$ cat src/rtl/timer_pkg.sv
// Shared types and default constants for the multi-channel millisecond timer.
package timer_pkg;

    typedef enum logic {
        StIdle = 1'b0,
        StRun  = 1'b1
    } ch_state_e;

    localparam int unsigned DefNumCh     = 4;
    localparam int unsigned DefIntW      = 16;
    localparam int unsigned DefCntW      = 32;
    localparam int unsigned DefTickShift = 13;
    localparam int unsigned TicksPerMs   = 1 << DefTickShift;

endpackage

$ cat src/rtl/timer_channel.sv
// One timer channel: down-counter, run state, reload mode and sticky expired flag.
module timer_channel
    import timer_pkg::*;
#(
    parameter int unsigned INT_W      = DefIntW,
    parameter int unsigned CNT_W      = DefCntW,
    parameter int unsigned TICK_SHIFT = DefTickShift
) (
    input  logic             i_clk,
    input  logic             i_rst_n,
    input  logic             i_gwe,
    input  logic             i_wr,
    input  logic [INT_W-1:0] i_interval,
    input  logic             i_periodic,
    input  logic             i_stop,
    input  logic             i_rd,
    output logic             o_flag
);

    ch_state_e        r_state, w_state_d;
    logic             r_periodic, w_periodic_d;
    logic [INT_W-1:0] r_interval, w_interval_d;
    logic [CNT_W-1:0] r_cnt, w_cnt_d;
    logic             r_flag, w_flag_d;

    logic [CNT_W-1:0] w_load_new;
    logic [CNT_W-1:0] w_load_old;
    logic             w_stop_eff;
    logic             w_expire;

    assign w_load_new = CNT_W'(i_interval) << TICK_SHIFT;
    assign w_load_old = CNT_W'(r_interval) << TICK_SHIFT;

    // A load on the same edge overrides a stop; an effective stop suppresses expiry.
    assign w_stop_eff = i_stop & ~i_wr;
    assign w_expire   = (r_state == StRun) && (r_cnt == '0) && !w_stop_eff;

    always_comb begin
        w_state_d    = r_state;
        w_periodic_d = r_periodic;
        w_interval_d = r_interval;
        w_cnt_d      = r_cnt;
        w_flag_d     = r_flag;

        if (i_wr) begin
            w_cnt_d      = w_load_new;
            w_interval_d = i_interval;
            w_periodic_d = i_periodic;
            w_state_d    = StRun;
        end else if (i_stop) begin
            w_state_d = StIdle;
        end else if (r_state == StRun) begin
            if (r_cnt != '0) begin
                w_cnt_d = r_cnt - CNT_W'(1);
            end else if (r_periodic) begin
                w_cnt_d = w_load_old;
            end else begin
                w_state_d = StIdle;
            end
        end

        if (w_expire) begin
            w_flag_d = 1'b1;
        end else if (i_rd) begin
            w_flag_d = 1'b0;
        end
    end

    always_ff @(posedge i_clk) begin
        if (!i_rst_n) begin
            r_state    <= StIdle;
            r_periodic <= 1'b0;
            r_interval <= '0;
            r_cnt      <= '0;
            r_flag     <= 1'b0;
        end else if (i_gwe) begin
            r_state    <= w_state_d;
            r_periodic <= w_periodic_d;
            r_interval <= w_interval_d;
            r_cnt      <= w_cnt_d;
            r_flag     <= w_flag_d;
        end
    end

    assign o_flag = r_flag;

endmodule

$ cat src/rtl/multi_timer.sv
// NUM_CH independent ms timers with read-to-clear expiry flags.
// Define MULTI_TIMER_IRQ_EN to add the interrupt mask register and registered irq.
module multi_timer
    import timer_pkg::*;
#(
    parameter int unsigned NUM_CH     = DefNumCh,
    parameter int unsigned INT_W      = DefIntW,
    parameter int unsigned CNT_W      = DefCntW,
    parameter int unsigned TICK_SHIFT = DefTickShift,
    localparam int unsigned CH_W      = (NUM_CH > 1) ? $clog2(NUM_CH) : 1
) (
    input  logic              CLK,
    input  logic              RST,
    input  logic              GWE,
    input  logic              wr_en,
    input  logic [CH_W-1:0]   wr_ch,
    input  logic [INT_W-1:0]  wr_interval,
    input  logic              wr_periodic,
    input  logic              stop_en,
    input  logic [CH_W-1:0]   stop_ch,
    input  logic              rd_en,
    input  logic [CH_W-1:0]   rd_ch,
    output logic              status_out,
    output logic [NUM_CH-1:0] status_vec,
    input  logic              mask_we,
    input  logic [NUM_CH-1:0] mask_in,
    output logic              irq
);

    if (INT_W + TICK_SHIFT > CNT_W) begin : g_width_err
        $error("multi_timer: INT_W + TICK_SHIFT must not exceed CNT_W");
    end
    if (NUM_CH < 1 || NUM_CH > 16) begin : g_num_ch_err
        $error("multi_timer: NUM_CH must be in 1..16");
    end

    logic [NUM_CH-1:0] w_flags;

    for (genvar i = 0; i < NUM_CH; i++) begin : g_ch
        logic w_wr, w_stop, w_rd;

        assign w_wr   = wr_en   && (wr_ch   == CH_W'(i));
        assign w_stop = stop_en && (stop_ch == CH_W'(i));
        assign w_rd   = rd_en   && (rd_ch   == CH_W'(i));

        timer_channel #(
            .INT_W      (INT_W),
            .CNT_W      (CNT_W),
            .TICK_SHIFT (TICK_SHIFT)
        ) u_ch (
            .i_clk      (CLK),
            .i_rst_n    (RST),
            .i_gwe      (GWE),
            .i_wr       (w_wr),
            .i_interval (wr_interval),
            .i_periodic (wr_periodic),
            .i_stop     (w_stop),
            .i_rd       (w_rd),
            .o_flag     (w_flags[i])
        );
    end

    assign status_vec = w_flags;
    // Shows the flag before any clear taking effect at the coming edge.
    assign status_out = w_flags[rd_ch];

`ifdef MULTI_TIMER_IRQ_EN
    logic [NUM_CH-1:0] r_mask;
    logic              r_irq;

    always_ff @(posedge CLK) begin
        if (!RST) begin
            r_mask <= '0;
            r_irq  <= 1'b0;
        end else if (GWE) begin
            if (mask_we) begin
                r_mask <= mask_in;
            end
            r_irq <= |(w_flags & r_mask);
        end
    end

    assign irq = r_irq;
`else
    logic w_unused_mask;

    assign w_unused_mask = ^{mask_we, mask_in};
    assign irq           = 1'b0;
`endif

endmodule

$ cat config.mk
export PLATFORM = asap7
export DESIGN_NAME = multi_timer
export DESIGN_NICKNAME = d
export VERILOG_FILES = /design/src/rtl/timer_pkg.sv /design/src/rtl/timer_channel.sv /design/src/rtl/multi_timer.sv
export SDC_FILE = /design/constraint.sdc
export NUM_CORES = 1
export LEC_CHECK = 0
export ABC_CLOCK_PERIOD_IN_PS = 546
export BUFFER_PORTS_ARGS = -buffer_cell BUFx2_ASAP7_75t_R
export CORE_MARGIN = 2
export CORE_UTILIZATION = 55
export CORNER = WC
export DETAILED_ROUTE_END_ITERATION = 10
export GPL_ROUTABILITY_DRIVEN = 0
export PLACE_DENSITY = 0.77
export SYNTH_ARGS = -nofsm -noshare
export SYNTH_HDL_FRONTEND = slang
export SYNTH_SLANG_ARGS = --single-unit
$ cat constraint.sdc
# times in ps, capacitances in fF
create_clock -name CLK -period 546 [get_ports CLK]
set_input_delay 109.2 -clock CLK [delete_from_list [all_inputs] [get_ports CLK]]
set_output_delay 109.2 -clock CLK [all_outputs]
set_load 2 [all_outputs]
==> results of run 1 <==
-- kinds of logic (layout without fill, tap and decap cells) --
group / Yosys count / in the layout / share of synthesized area
other: 1 / 1 / 0.000240
xor gates and xnor gates: 73 / 73 / 0.0643
DFF: 204 / 204 / 0.327
buffers and inverters: 303 / 285 / 0.111
AOI/OAI and AO/OA: 369 / 369 / 0.232
and+or+nand+nor: 507 / 508 / 0.266
-- worst max-delay path by stage --
stage	from	endpoint	slack [ps]
2_1_floorplan	GWE	g_ch[0].u_ch.r_cnt[10]	2
3_3_place_gp	g_ch[3].u_ch.r_cnt[12]	g_ch[3].u_ch.r_cnt[22]	10
3_5_place_dp	g_ch[3].u_ch.r_cnt[12]	g_ch[3].u_ch.r_cnt[22]	0.7
4_1_cts	g_ch[3].u_ch.r_cnt[12]	g_ch[3].u_ch.r_cnt[22]	0.08
5_1_grt	g_ch[3].u_ch.r_cnt[12]	g_ch[3].u_ch.r_cnt[22]	-5
6_report	g_ch[3].u_ch.r_cnt[12]	g_ch[3].u_ch.r_cnt[22]	14
-- cell usage in the layout, fill, tap and decap left out, drive strengths merged, types with 2 or more instances in the layout --
master / synthesis / layout
INV: 97 / 97
AOI211: 11 / 11
NOR3: 2 / 2
OA22: 4 / 4
AO22: 9 / 9
NAND2: 124 / 124
BUF: 206 / 188
AO21: 71 / 71
OA211: 119 / 119
OAI21: 16 / 16
OR3: 39 / 39
AND4: 87 / 87
XOR2: 15 / 15
AO32: 18 / 18
OR5: 2 / 2
AND5: 31 / 31
AOI21: 49 / 49
AND3: 72 / 72
AOI221: 2 / 2
NAND3: 9 / 9
AND2: 77 / 77
DFFHQN: 204 / 204
NOR2: 36 / 37
AO221: 17 / 17
OR4: 16 / 16
XNOR2: 58 / 58
OR2: 12 / 12
OA21: 48 / 48
-- metal layers --
layer	track usage	wire length (um)
M3	0.181	1820
M7	0	0
M6	0	0
M2	0.209	1380
M4	0.0211	408
M5	0.0169	99
-- timing repair --
action | CTS | global route
hold buffers | 0 | 0
resized for setup | 0 | 1
setup endpoints to repair | 0 | 15
-- worst min-delay path: stages --
cell and delay [ps]:
BUFx2 33, INVx1 17, AOI211x1 22
-- layout make-up --
class | instances | area share
tie | 1 | 0.000232
tap | 132 | 0.0204
multi-input combinational | 950 | 0.543
timing repair buffer | 140 | 0.0580
inverter | 97 | 0.0225
clock buffer | 48 | 0.0408
sequential | 204 | 0.315
-- report_power, final --
| group | switching (mW) | internal (mW) | leakage, nW |
|---|---|---|---|
| clock | 0.129 | 0.208 | 145 |
| sequential | 0.0387 | 0.428 | 524 |
| combinational | 0.675 | 0.790 | 1850 |
-- registers in the layout, summed over array words and instances, names as in the netlist --
register,cells
g_ch.u_ch.r_cnt,128
g_ch.u_ch.r_interval,64
g_ch.u_ch.r_state,4
g_ch.u_ch.o_flag,4
g_ch.u_ch.r_periodic,4
-- per-stage QoR --
stage	TNS [ps]	hold WS, ps	instances	utilization
after global routing	-5.19	10.2	1572	0.586
after global placement	0	79.9	1523	0.561
final	0	19.8	1572	0.586
after floorplan	0	76.2	1457	-
after detailed placement	0	79.5	1523	0.561
after CTS	0	15.2	1571	0.585
==> insert_results.sql, run 1 <==
INSERT INTO impl_metrics (metric_group, metric, value, unit) VALUES
('run_status', 'outcome', 'finished, final reports clean', ''),
('sta', 'worst-slew-pin-transition', '225', 'ps'),
('setup_path', 'timing.critical_path.depth', '7', ''),
('global_route', 'grt_max_degree', '40', ''),
('global_route', 'first_global_vias', '11800', ''),
('routing', 'viasPerCell', '8.25', ''),
('hold_path', 'whs_endpoint', 'g_ch[3].u_ch.r_periodic', ''),
('cells_and_area', 'fillCellCount', '1668', ''),
('setup_path', 'regToRegEndpoint', 'g_ch[3].u_ch.r_cnt[22]', ''),
('sta', 'finalCriticalPeriod', '532', 'ps'),
('sta', 'peak_freq', '1.88', 'GHz'),
('setup_path', 'worst-endpoint-required', '666', 'ps'),
('power', 'fin_total_pwr', '2.27', 'mW'),
('cells_and_area', 'regArea', '59.5', 'sq um'),
('floorplan', 'core.rowCount', '66', ''),
('cts', 'worst_setup_hold_path_clk_slew', '24', 'ps'),
('setup_path', 'worst_path_max_delay_cell', 'DFFHQNx1', ''),
('synth', 'synth.yosys.warnings', '1', ''),
('synth', 'synthesis.nets', '1491', ''),
('floorplan', 'fp.dieH', '22.2', 'um'),
('setup_path', 'cpLargestDelayFamily', 'simple AND/OR/NAND/NOR gates', ''),
('floorplan', 'ports', '40', ''),
('synth', 'yosys.cell_count.top_type', 'DFFHQNx1', ''),
('setup_path', 'worstSetupEndpointType', 'flop', ''),
('setup_path', 'timing_worst_setup_path_type', 'reg2reg', ''),
('synth', 'cells_taking_the_most_area_after_synthesis', 'DFFHQNx1 33%, OA211x2 7.6%, BUFx2 7.3%', ''),
('setup_path', 'r2r-start', 'g_ch[3].u_ch.r_cnt[12]', ''),
('cts', 'clk-insertion-delay-late', '145', 'ps'),
('synth', 'synth_largest_type_area_fraction', '0.327', ''),
('routing', 'detail_route.iter0.violations', '390', ''),
('synth', 'ys_dominant_reg_cell', 'DFFHQNx1', ''),
('setup_path', 'regToRegSetupSlack', '14', 'ps'),
('placement', 'post_dp_cell_area', '181', 'sq um'),
('floorplan', 'initial_utilization', '0.565', ''),
('synth', 'synth_seq_cells', '204', ''),
('sta', 'period_share', '0.975', ''),
('cells_and_area', 'syn_to_final_growth', '3.68', '%'),
('power', 'power.ir.vdd_worst', '4620', 'uV'),
('sta', 'final-max-slew-violation-count', '0', ''),
('setup_path', 'buffers_inverters_on_critical_path', '1', ''),
('cells_and_area', 'finish.instance_area', '189', 'sq um'),
('placement', 'numPortBuffers', '33', ''),
('cts', 'htree_levels', '1', ''),
('routing', 'ant_nets', '0', ''),
('synth', 'post_synth_inst_count', '1457', ''),
('sta', 'finalHoldViolations', '0', ''),
('hold_path', 'min_delay_path_depth', '3', ''),
('sta', 'rsz0062_at_grt', 'true', ''),
('cells_and_area', 'diodes', '0', ''),
('setup_path', 'setup_crit_start_kind', 'flop', ''),
('synth', 'syn-mean-instance-area', '0.125', 'sq um'),
('cts', 'cts_made_buffers', '26', ''),
('hold_path', 'min_from', 'wr_periodic', ''),
('global_route', 'grt.total_usage', '0.0886', ''),
('floorplan', 'design.core.area', '322', 'sq um'),
('synth', 'synth.lib_cells_used.distinct', '42', ''),
('cts', 'tritoncts_clock_tree', 'done', ''),
('cts', 'cts_max_path_buffers', '3', ''),
('sta', 'report.final.setup_viol', '0', ''),
('sta', 'finalClockSkew', '12.6', 'ps'),
('floorplan', 'dieWidth', '22.2', 'um'),
('synth', 'synth_sequential_area_ratio', '0.327', ''),
('hold_path', 'min_path_type', 'in2reg', ''),
('job', 'cap_viol_max_count', '0', ''),
('global_route', 'globalRouteOverflowTotal', '0', ''),
('floorplan', 'design.die.area', '493', 'sq um'),
('setup_path', 'r2r.worst_path.cells', '7', ''),
('routing', 'route.vias.total', '13000', ''),
('cts', 'postCtsSetupBuffers', '0', ''),
('placement', 'post-place-ws', '0.718', 'ps'),
('synth', 'synth_area', '182', 'sq um');
(Power assumes the default switching activity.)
==> run 2: changes to the inputs <==
- ABC_AREA: not set -> 1
==> insert_results.sql, run 2 <==
INSERT INTO impl_metrics (metric_group, metric, value, unit) VALUES
('run_status', 'outcome', 'finished, final reports clean', ''),
('floorplan', 'design.core.area', '350', 'sq um'),
('cells_and_area', 'final-instance-count-excl-fill', '1839', ''),
('routing', 'm4WireLength', '357', 'um'),
('cts', 'htree_levels', '1', ''),
('synth', 'syn-mean-instance-area', '0.120', 'sq um'),
('floorplan', 'core.rowCount', '69', ''),
('power', 'power.ir.vdd_worst', '2630', 'uV'),
('global_route', 'grt_max_degree', '71', ''),
('setup_path', 'crit_end', 'g_ch[3].u_ch.r_cnt[10]', ''),
('synth', 'synthDominantAreaCellType', 'DFFHQNx1', ''),
('sta', 'setup_tns', '0', 'ps'),
('sta', 'rsz0062_at_grt', 'false', ''),
('routing', 'routed-wl-m3', '1.92', 'mm'),
('setup_path', 'r2r-start', 'g_ch[3].u_ch.r_cnt[0]', ''),
('cts', 'cts_sinks', '204', ''),
('routing', 'wire_per_inst', '2.12', 'um'),
('hold_path', 'min_path_type', 'in2reg', ''),
('cells_and_area', 'fillCellCount', '1836', ''),
('synth', 'postSynth.asyncResetShare', '0', ''),
('global_route', 'globalRouteOverflowTotal', '0', ''),
('routing', 'drt-pass1-iter-count', '4', ''),
('floorplan', 'design.die.area', '524', 'sq um'),
('synth', 'synth_area', '196', 'sq um'),
('placement', 'numPortBuffers', '33', ''),
('setup_path', 'cp_data_arrival_time', '657', 'ps'),
('global_route', 'first_global_vias', '12900', ''),
('cells_and_area', 'layout-drive-gt1-share', '0.277', ''),
('cts', 'worst_setup_hold_path_clk_slew', '23', 'ps'),
('routing', 'wirelength_m2', '1.54', 'mm'),
('job', 'cap_viol_max_count', '0', ''),
('setup_path', 'worstSetupEndpointType', 'flop', ''),
('cells_and_area', 'flip_flop_count_of_the_largest_register_all_copies_and_words_added', '128', ''),
('synth', 'yosys.cell_count.top_type', 'NAND2x1', ''),
('sta', 'normalized_max_slew_margin', '0.357', ''),
('cells_and_area', 'layout.cells.most_common', 'NAND2x1', ''),
('sta', 'finalCriticalPeriod', '523', 'ps'),
('setup_path', 'regToRegEndpoint', 'g_ch[3].u_ch.r_cnt[10]', ''),
('sta', 'finalClockSkew', '10.7', 'ps'),
('power', 'p_comb_frac', '0.604', ''),
('cts', 'post_cts_hold_buffer_count', '0', ''),
('power', 'p_sw', '763', 'uW'),
('synth', 'synth.lib_cells_used.distinct', '35', ''),
('setup_path', 'r2r.worst_path.cells', '11', ''),
('power', 'p_clk_frac', '0.159', ''),
('sta', 'report.final.setup_viol', '0', ''),
('setup_path', 'setup.worst_path.start', 'g_ch[3].u_ch.r_cnt[0]', ''),
('setup_path', 'critPathMaxFanout', '25', ''),
('routing', 'remaining_drc_errors', '0', ''),
('routing', 'viasPerCell', '7.43', ''),
('floorplan', 'dieWidth', '22.9', 'um'),
('cts', 'tritoncts_clock_tree', 'done', ''),
('synth', 'synth_seq_cells', '204', ''),
('floorplan', 'fp.dieH', '22.9', 'um'),
('sta', 'finalHoldViolations', '0', ''),
('floorplan', 'ports', '40', ''),
('synth', 'synth.yosys.warnings', '1', ''),
('cells_and_area', 'largest_regs', 'g_ch.u_ch.r_cnt x128, g_ch.u_ch.r_interval x64', ''),
('synth', 'synthesis.nets', '1672', ''),
('sta', 'worst-slew-pin-transition', '206', 'ps'),
('placement', 'place.detailed.hpwl', '2.87', 'mm'),
('power', 'proportion_of_power_drawn_by_flip_flops_and_latches', '0.237', ''),
('routing', 'postRouteWirelength', '3.89', 'mm'),
('cells_and_area', 'diodes', '0', ''),
('global_route', 'grt_pass1_wl', '6.30', 'mm'),
('synth', 'synth_largest_type_area_fraction', '0.303', ''),
('synth', 'synth.cells.most_frequent', '227 x NAND2x1, 204 x DFFHQNx1, 188 x AOI21x1', ''),
('cells_and_area', 'layout_common_cells', '227 x NAND2x1, 204 x DFFHQNx1, 188 x AOI21x1', ''),
('global_route', 'grt.total_usage', '0.0883', ''),
('cts', 'cts_max_path_buffers', '3', ''),
('setup_path', 'regToRegSetupSlack', '23', 'ps'),
('cells_and_area', 'final_nets', '1718', ''),
('power', 'p_per_area', '8670', 'nW/um^2'),
('floorplan', 'initial_utilization', '0.561', ''),
('cells_and_area', 'max_flop_register', 'g_ch.u_ch.r_cnt', ''),
('setup_path', 'worst-endpoint-required', '680', 'ps'),
('power', 'intPower', '1.04', 'mW'),
('cts', 'cts_made_buffers', '26', ''),
('sta', 'peak_freq', '1.91', 'GHz'),
('cts', 'clk-insertion-delay-late', '144', 'ps'),
('routing', 'detail_route.iter0.violations', '269', ''),
('power', 'swShare', '0.424', ''),
('synth', 'synth_sequential_area_ratio', '0.303', ''),
('placement', 'place.detailed.instances', '1790', ''),
('sta', 'period_share', '0.958', ''),
('synth', 'post_synth_inst_count', '1638', ''),
('synth', 'ys_dominant_reg_cell', 'DFFHQNx1', ''),
('routing', 'route.vias.total', '13700', ''),
('routing', 'ant_nets', '0', ''),
('cells_and_area', 'syn_to_final_growth', '5.89', '%'),
('cts', 'root_buffer', 'BUFx4', ''),
('power', 'leakagePower', '2620', 'nW'),
('sta', 'final-max-slew-violation-count', '0', ''),
('synth', 'cells_taking_the_most_area_after_synthesis', 'DFFHQNx1 30%, AOI21x1 11%, NAND2x1 10%', ''),
('setup_path', 'setup_crit_start_kind', 'flop', ''),
('setup_path', 'timing_worst_setup_path_type', 'reg2reg', '');
run 2: changes by cell type after synthesis, moves of 51 or more:
cell / before / now
OAI21x1: 16 / 88
AOI21x1: 49 / 188
XNOR2x2: 58 / 7
OA211x2: 119 / 34
NOR2x1: 35 / 130
BUFx2: 183 / 96
AND4x1: 84 / 31
NAND2x1: 124 / 227
INVx1: 97 / 157
run 2: cells by family after synthesis:
family	synth area share
AOI/OAI and AO/OA	0.289
xor gates and xnor gates	0.0368
buffers and inverters	0.0830
DFF	0.303
and+or+nand+nor	0.288
other	0.000223
run 2: critical path, cell delays in order (launching register included):
cell	delay (ps)
DFFHQNx1	108
NAND2x2	40
NOR2x2	27
NAND2x2	33
NOR2x2	29
NAND2x2	30
NOR2x2	23
AOI21x1	42
BUFx10	60
AOI21x1	42
INVx4	46
AOI21x1	23
run 2: metrics by stage:
step / hold WS, ps / utilization / area [sq um] / total power, mW / worst slack [ps]
global placement: 76.7 / 0.575 / 201 / 1.51 / 9.73
finish: 15.7 / 0.594 / 208 / 1.80 / 22.9
CTS: 10.4 / 0.592 / 207 / 1.80 / 13.0
floorplan: 74.1 / - / 196 / 1.40 / 42.8
global route: 3.43 / 0.594 / 208 / 1.87 / 0.386
detailed placement: 77.8 / 0.575 / 201 / 1.52 / 6.28
run 2: how the worst min path moves through the flow:
stage | startpoint | to | slack [ps] | cells past startpoint
floorplan | g_ch[1].u_ch.r_interval[9] | g_ch[1].u_ch.r_interval[9] | 74 | 1
global placement | g_ch[3].u_ch.r_interval[2] | g_ch[3].u_ch.r_interval[2] | 77 | 1
detailed placement | g_ch[1].u_ch.r_interval[3] | g_ch[1].u_ch.r_interval[3] | 78 | 1
CTS | wr_interval[5] | g_ch[3].u_ch.r_interval[5] | 10 | 2
global route | wr_interval[5] | g_ch[3].u_ch.r_interval[5] | 3 | 2
finish | wr_interval[5] | g_ch[3].u_ch.r_interval[5] | 16 | 2
run 2: power groups by stage:
stage / Combinational (mW) / Clock (mW) / Sequential (mW)
CTS: 1.09 / 0.288 / 0.427
finish: 1.09 / 0.286 / 0.427
global placement: 1.07 / 0 / 0.438
detailed placement: 1.08 / 0 / 0.439
floorplan: 0.959 / 0 / 0.441
global route: 1.14 / 0.301 / 0.429
run 2: cell type report:
type                    count  area, sq um  share of cell area
inverters                 164         7.35              0.0354
well taps                 138         4.02              0.0194
repair buffers            131         10.3              0.0494
multi-input cells        1156          120               0.580
flip-flops and latches    204         59.5               0.286
tie cells                   1       0.0437            0.000210
clock buffers              45         6.21              0.0299
run 2: per-layer routing:
metal	share of wire	track usage
M2	0.39	0.211
M3	0.49	0.182
M4	0.092	0.0186
M5	0.021	0.0136
M6	0	0
M7	0	0
run 2: timing repair:
| action | CTS | global route |
|---|---|---|
| setup endpoints to repair | 0 | 9 |
| gates resized for setup | 0 | 2 |
| setup buffers | 0 | 4 |
